### src/rtl/mul_div_engine.sv
// mul_div_engine: single-outstanding signed/unsigned multiply and radix-4 divide.
// Latency: MUL = MUL_LAT cycles, DIV = WIDTH/2+1 cycles (1 on a fast path), NOP = 1 cycle.
// Backpressure: the result is held in DONE until out_ready; in_ready is high only in IDLE.
//
// Ports:
//   clock, reset          rising-edge clock, synchronous active-high reset
//   in_src0 / in_src1     multiplicand / multiplier, or dividend / divisor
//   in_op, in_sign, in_id operation (01 MUL, 10 DIV, else NOP), signed mode, tag
//   in_valid / in_ready   request handshake; in_flush discards any in-flight or held result
//   out_valid / out_ready result handshake
//   out_res0 / out_res1   MUL: product low/high half; DIV: quotient/remainder
//   out_id, out_dbz       returned tag, divide-by-zero flag
module mul_div_engine #(
  parameter int WIDTH   = 32,
  parameter int MUL_LAT = 2,
  parameter int ID_W    = 4
) (
  input  logic             clock,
  input  logic             reset,
  input  logic [WIDTH-1:0] in_src0,
  input  logic [WIDTH-1:0] in_src1,
  input  logic [1:0]       in_op,
  input  logic             in_sign,
  input  logic [ID_W-1:0]  in_id,
  input  logic             in_valid,
  output logic             in_ready,
  input  logic             in_flush,
  output logic             out_valid,
  input  logic             out_ready,
  output logic [WIDTH-1:0] out_res0,
  output logic [WIDTH-1:0] out_res1,
  output logic [ID_W-1:0]  out_id,
  output logic             out_dbz
);

  // Partial remainder width: rem < d < 2^WIDTH, so (rem << 2) + 3 < 2^(WIDTH+2).
  localparam int RW      = WIDTH + 3;
  localparam int HALF    = WIDTH / 2;
  localparam int CNT_MAX = (HALF > MUL_LAT) ? HALF : MUL_LAT;
  localparam int CNT_W   = $clog2(CNT_MAX + 1);

  localparam logic [1:0]       OP_MUL  = 2'b01;
  localparam logic [1:0]       OP_DIV  = 2'b10;
  localparam logic [WIDTH-1:0] MIN_NEG = {1'b1, {(WIDTH-1){1'b0}}};

  typedef enum logic [2:0] {IDLE, MUL, DIV, FIX, DONE} state_t;

  state_t state, state_nxt;

  logic [CNT_W-1:0] cnt;
  logic [RW-1:0]    rem_q;    // divide partial remainder
  logic [WIDTH-1:0] dq_q;     // DIV: dividend bits shift out, quotient digits shift in; MUL: multiplicand
  logic [WIDTH-1:0] d_q;      // DIV: |divisor|; MUL: multiplier
  logic             sign_q;
  logic             a_neg_q;  // remainder takes the dividend's sign
  logic             q_neg_q;  // quotient negative iff operand signs differ
  logic [WIDTH-1:0] res0, res1;
  logic [ID_W-1:0]  id_q;
  logic             dbz_q;

  logic accept;
  assign accept = in_valid && in_ready && !in_flush;

  // ---------------------------------------------------------------
  // Operand preparation for the divider (evaluated on the accept cycle)
  // ---------------------------------------------------------------
  logic             a_neg, b_neg;
  logic [WIDTH-1:0] a_abs, b_abs;
  logic             div_zero, div_ovf, div_small;

  assign a_neg = in_sign & in_src0[WIDTH-1];
  assign b_neg = in_sign & in_src1[WIDTH-1];
  assign a_abs = a_neg ? (-in_src0) : in_src0;
  assign b_abs = b_neg ? (-in_src1) : in_src1;

  assign div_zero  = (in_src1 == '0);
  assign div_ovf   = in_sign && (in_src0 == MIN_NEG) && (in_src1 == '1);
  assign div_small = (a_abs < b_abs);

  // One radix-4 restoring step: bring down two dividend bits, then subtract the
  // largest of 3d, 2d, d that fits. Returns {new remainder, shifted dq}.
  function automatic logic [RW+WIDTH-1:0] div_step(
    input logic [RW-1:0]    rem,
    input logic [WIDTH-1:0] dq,
    input logic [WIDTH-1:0] d
  );
    logic [RW-1:0] base, d1, d2, d3, rem_n;
    logic [1:0]    digit;
    base = (rem << 2) | {{(RW-2){1'b0}}, dq[WIDTH-1 -: 2]};
    d1   = {3'b000, d};
    d2   = {2'b00, d, 1'b0};
    d3   = d1 + d2;
    if (base >= d3) begin
      digit = 2'd3;
      rem_n = base - d3;
    end else if (base >= d2) begin
      digit = 2'd2;
      rem_n = base - d2;
    end else if (base >= d1) begin
      digit = 2'd1;
      rem_n = base - d1;
    end else begin
      digit = 2'd0;
      rem_n = base;
    end
    return {rem_n, dq[WIDTH-3:0], digit};
  endfunction

  // The first digit is retired on the accept edge, leaving WIDTH/2-1 steps in
  // DIV so that iterations plus FIX take WIDTH/2+1 cycles in total.
  logic [RW+WIDTH-1:0] step0;
  logic [RW+WIDTH-1:0] step_n;
  assign step0  = div_step({RW{1'b0}}, a_abs, b_abs);
  assign step_n = div_step(rem_q, dq_q, d_q);

  // ---------------------------------------------------------------
  // Multiplier: operands held in dq_q/d_q while the FSM counts MUL_LAT.
  // With MUL_LAT == 1 the product is taken straight from the inputs.
  // ---------------------------------------------------------------
  logic [WIDTH-1:0]   mul_a, mul_b;
  logic               mul_s;
  logic [2*WIDTH-1:0] mul_a_ext, mul_b_ext, product;

  assign mul_a     = (MUL_LAT == 1) ? in_src0 : dq_q;
  assign mul_b     = (MUL_LAT == 1) ? in_src1 : d_q;
  assign mul_s     = (MUL_LAT == 1) ? in_sign : sign_q;
  assign mul_a_ext = {{WIDTH{mul_s & mul_a[WIDTH-1]}}, mul_a};
  assign mul_b_ext = {{WIDTH{mul_s & mul_b[WIDTH-1]}}, mul_b};
  // Low 2*WIDTH bits of the extended product are correct for both signednesses.
  assign product   = mul_a_ext * mul_b_ext;

  // ---------------------------------------------------------------
  // FSM next state
  // ---------------------------------------------------------------
  always_comb begin
    state_nxt = state;
    unique case (state)
      IDLE: begin
        if (accept) begin
          if (in_op == OP_MUL) begin
            state_nxt = (MUL_LAT == 1) ? DONE : MUL;
          end else if (in_op == OP_DIV) begin
            state_nxt = (div_zero || div_ovf || div_small) ? DONE : DIV;
          end else begin
            state_nxt = DONE;
          end
        end
      end
      MUL:     if (cnt == CNT_W'(1)) state_nxt = DONE;
      DIV:     if (cnt == CNT_W'(1)) state_nxt = FIX;
      FIX:     state_nxt = DONE;
      DONE:    if (out_ready) state_nxt = IDLE;
      default: state_nxt = IDLE;
    endcase
    // Flush wins over everything, including a same-cycle result handshake.
    if (in_flush) state_nxt = IDLE;
  end

  // ---------------------------------------------------------------
  // State and datapath registers
  // ---------------------------------------------------------------
  always_ff @(posedge clock) begin
    if (reset) begin
      state   <= IDLE;
      cnt     <= '0;
      rem_q   <= '0;
      dq_q    <= '0;
      d_q     <= '0;
      sign_q  <= 1'b0;
      a_neg_q <= 1'b0;
      q_neg_q <= 1'b0;
      res0    <= '0;
      res1    <= '0;
      id_q    <= '0;
      dbz_q   <= 1'b0;
    end else begin
      state <= state_nxt;

      if (accept) begin
        id_q    <= in_id;
        sign_q  <= in_sign;
        a_neg_q <= a_neg;
        q_neg_q <= a_neg ^ b_neg;
        dbz_q   <= 1'b0;
        if (in_op == OP_MUL) begin
          dq_q <= in_src0;
          d_q  <= in_src1;
          cnt  <= CNT_W'(MUL_LAT - 1);
          if (MUL_LAT == 1) {res1, res0} <= product;
        end else if (in_op == OP_DIV) begin
          if (div_zero) begin
            res0  <= '1;
            res1  <= in_src0;
            dbz_q <= 1'b1;
          end else if (div_ovf) begin
            res0 <= MIN_NEG;
            res1 <= '0;
          end else if (div_small) begin
            res0 <= '0;
            res1 <= in_src0;
          end else begin
            {rem_q, dq_q} <= step0;
            d_q           <= b_abs;
            cnt           <= CNT_W'(HALF - 1);
          end
        end else begin
          res0 <= '0;
          res1 <= '0;
        end
      end

      case (state)
        MUL: begin
          cnt <= cnt - CNT_W'(1);
          if (cnt == CNT_W'(1)) {res1, res0} <= product;
        end
        DIV: begin
          {rem_q, dq_q} <= step_n;
          cnt           <= cnt - CNT_W'(1);
        end
        FIX: begin
          res0 <= q_neg_q ? (-dq_q) : dq_q;
          res1 <= a_neg_q ? (-rem_q[WIDTH-1:0]) : rem_q[WIDTH-1:0];
        end
        default: ;
      endcase
    end
  end

  assign in_ready  = (state == IDLE);
  assign out_valid = (state == DONE);
  assign out_res0  = res0;
  assign out_res1  = res1;
  assign out_id    = id_q;
  assign out_dbz   = dbz_q;

endmodule
### config.mk
export PLATFORM = asap7
export DESIGN_NAME = mul_div_engine
export DESIGN_NICKNAME = d
export VERILOG_FILES = /design/src/rtl/mul_div_engine.sv
export SDC_FILE = /design/constraint.sdc
export NUM_CORES = 2
export LEC_CHECK = 0
export ABC_CLOCK_PERIOD_IN_PS = 1305
export BUFFER_PORTS_ARGS = -buffer_cell BUFx2_ASAP7_75t_R
export CAP_MARGIN = 20
export CORE_MARGIN = 2
export CORE_UTILIZATION = 55
export CORNER = TC
export DETAILED_ROUTE_END_ITERATION = 10
export PLACE_DENSITY = 0.78
export SLEW_MARGIN = 10
export SYNTH_ARGS = -nofsm -noshare
export SYNTH_HDL_FRONTEND = slang
export SYNTH_SLANG_ARGS = --single-unit
### constraint.sdc
# times in ps, capacitances in fF
create_clock -name clock -period 1305 [get_ports clock]
set_input_delay 0 -clock clock [delete_from_list [all_inputs] [get_ports clock]]
set_output_delay 0 -clock clock [all_outputs]
set_load 2 [all_outputs]
==> impl_metrics.env <==
export IMPL_hold_viol_final=0
export IMPL_max_freq_mhz=815
export IMPL_clockRootBuffer="BUFx8"
export IMPL_ios=147
export IMPL_syn_nets=9630
export IMPL_synth_area_top_cells="FAx1 23%, NOR2x1 11%, INVx1 9.6%, XNOR2x2 9.1%, DFFHQNx1 5.6%"
export IMPL_regArea_um2=52.5
export IMPL_routed_wl_mm=26.5
export IMPL_synth_async_reset_ratio_pct=0
export IMPL_viasPerCell=8.18
export IMPL_max_stage_delay_ps=112
export IMPL_switching_share_pct=42.9
export IMPL_power_frac_seq_pct=19.0
export IMPL_finalMaxSlewViolations=0
export IMPL_postCtsResizedCells=0
export IMPL_hp_class="input port to flip-flop"
export IMPL_clkTransAtPathRegs_ps=17
export IMPL_tightest_slew_ps=249
export IMPL_core_area_um2=1650
export IMPL_cp_end_kind="flip-flop"
export IMPL_start_util_pct=55.5
export IMPL_fin_crit_sh_pct=94.0
export IMPL_ant_nets=0
export IMPL_m3_usage_pct=31.6
export IMPL_status="completed"
export IMPL_required_ps=1376
export IMPL_startpoint_type="flip-flop"
export IMPL_insertion_delay_ps=91
export IMPL_fin_skew_ps=11.2
export IMPL_cts_tree="built"
export IMPL_drc=0
export IMPL_syn_to_final_growth_pct=1.79
export IMPL_setup_ws_ps=78.3
export IMPL_cts_sink_count=177
export IMPL_avgSynthCellArea_um2=0.107
export IMPL_post_synth_top_count_cell="INVx1"
export IMPL_cellPowerDensity_nw_per_um2=1110
export IMPL_synth_top_area_share_pct=22.8
export IMPL_criticalPathCategory="flip-flop to flip-flop"
export IMPL_grt_start_max_net_pins=85
export IMPL_fin_tns_setup_ps=0
export IMPL_multi_input_area_um2=736
export IMPL_p_total_mw=1.03
export IMPL_grt_overflow_total=0
export IMPL_grt_use_m2_pct=32.7
export IMPL_vdd_drop_max_mv=1.10
export IMPL_cts_path_max_buffers=2
export IMPL_fin_crit_ps=1227
export IMPL_n_antenna_cell=0
export IMPL_dp_slack_ps=109
export IMPL_ys_top_cells_by_count="2011 x INVx1, 1174 x NOR2x1, 1022 x FAx1"
export IMPL_ys_warn_count=1
export IMPL_io_buffers=146
export IMPL_path_max_fanout=22
export IMPL_relSlewSlack_pct=22.2
export IMPL_crit_arrival_ps=1298
export IMPL_wire_per_inst_um=3.00
export IMPL_hpwlAfterDp_mm=21.1
export IMPL_p_leak_nw=962
export IMPL_top_usage_layer="M2"
export IMPL_pwr_share_clk_pct=19.9
export IMPL_fillers=8160
export IMPL_htree_levels=4
export IMPL_setup_viol=0
export IMPL_cts_made_buffers=17
export IMPL_grt_pass1_vias=66900
export IMPL_vias=72200
export IMPL_yosys_cell_types_count=49
export IMPL_rsz0062_at_grt="no"
export IMPL_p_comb_share_pct=61.1
export IMPL_p_switching_mw=0.443
export IMPL_dr_pass1_iters=6
export IMPL_rows=150
export IMPL_grt_pass1_wl_mm=39.1
export IMPL_ys_seq_elements=177
export IMPL_cp_slowest_cell="DFFHQNx2"
export IMPL_intPower_mw=0.588
export IMPL_track_usage_pct=15.7
export IMPL_cap_violations=0
export IMPL_synthCells=8532
export IMPL_mappedNetlistArea_um2=915
export IMPL_fin_nets=9536
export IMPL_dieArea_um2=2010
export IMPL_synthFlopType="DFFHQNx1"
export IMPL_use_m4_pct=6.65
export IMPL_synth_area_leader_cell="FAx1"
export IMPL_gp_congestion=0.694
export IMPL_drt_iter0_drc=1731
export IMPL_die_h_um=44.8
export IMPL_die_w_um=44.8
export IMPL_layout_drive_gt1_share_pct=32.1
export IMPL_yosysSeqAreaShare_pct=5.64
power groups by stage:
stage	Sequential [mW]	Combinational [mW]	Clock, mW
final	0.196	0.630	0.206
after global routing	0.196	0.643	0.210
after CTS	0.195	0.617	0.204
after detailed placement	0.200	0.608	0
after global placement	0.200	0.605	0
after floorplan	0.178	0.553	0
per-layer routing:
layer / wire length [um] / vias up
M1: - / 23700
M2: 7010 / 39800
M3: 12700 / 7617
M4: 5030 / 954
M5: 1640 / 53
M6: 57 / 6
M7: 30 / -
per-stage QoR:
step,instance area (um^2),util [%],instances,hold slack [ps]
2_1_floorplan,915,-,8532,16.0
3_3_place_gp,914,55.4,8671,35.7
6_report,932,56.5,8827,2.48
4_1_cts,932,56.5,8825,0.0372
3_5_place_dp,914,55.4,8671,35.8
5_1_grt,932,56.5,8827,0.414
sequential cells by signal, indices dropped and copies added, names as in the netlist:
name      cells
a_neg_q       1
cnt           5
d_q          32
dq_q         32
mul_s         1
out_dbz       1
out_id        4
out_res0     32
out_res1     32
q_neg_q       1
rem_q        33
state         3
final cells by class:
type	instances	area share, %
tap	376	1.18
multi-input combinational	5806	79.0
sequential	177	5.64
clock buffer	22	0.740
clock inverter	10	0.238
timing repair buffer	424	3.78
inverter	2012	9.45
kinds of logic (layout without fill, tap and decap cells):
| family | count (synthesis) | after routing | share of synthesized area [%] |
|---|---|---|---|
| XOR/XNOR | 799 | 799 | 14.0 |
| adder cells (fa/ha/maj) | 1205 | 1205 | 25.4 |
| buffers and inverters | 2549 | 2468 | 14.0 |
| AND/OR/NAND/NOR | 2547 | 2547 | 25.0 |
| AO/OA/AOI/OAI | 1255 | 1255 | 16.0 |
| flip-flops | 177 | 177 | 5.64 |
layout by cell type, fill, tap and decap left out, types with 31 or more instances in the layout:
master,count
OAI21x1,67
DFFHQNx2,63
AND4x1,53
AO22x1,39
OA22x2,32
AO221x1,31
OA21x2,324
INVx1,2009
MAJx2,183
XOR2x2,273
FAx1,1022
OA211x2,160
OR2x2,255
NAND2x1,270
DFFHQNx1,114
OR3x1,185
NOR2x1,1174
BUFx3,122
AND3x1,179
OA222x2,46
AND2x2,290
OR4x1,53
BUFx2,270
AO21x1,308
AOI21x1,55
AO32x1,47
XNOR2x2,522
worst max-delay path, delay by kind of cell, from the launching register on:
family | cells | cell delay, ps
simple gates | 6 | 105
fa+ha+maj | 5 | 270
compound gates | 6 | 157
buf+inv | 7 | 260
flops | 1 | 112
xor+xnor | 6 | 273
final timing paths:
path / startpoint / endpoint / slack, ps / depth (start not counted)
worst max-delay path: d_q[4]$_SDFFE_PP0P_ / out_res1[21]$_SDFF_PP0_ / 78 / 30
worst min-delay path: in_src1[7] / d_q[7]$_SDFFE_PP0P_ / 2 / 4
worst max register to register: d_q[4]$_SDFFE_PP0P_ / out_res1[21]$_SDFF_PP0_ / 78 / 30
worst min register to register: out_dbz$_SDFFE_PP0P_ / out_dbz$_SDFFE_PP0P_ / 72 / 2
timing repair:
item | CTS | global route
hold endpoints to repair | 94 | 2
setup buffers | 0 | 0
hold buffers | 122 | 2
Note: power is estimated with default switching activity, not from simulation.
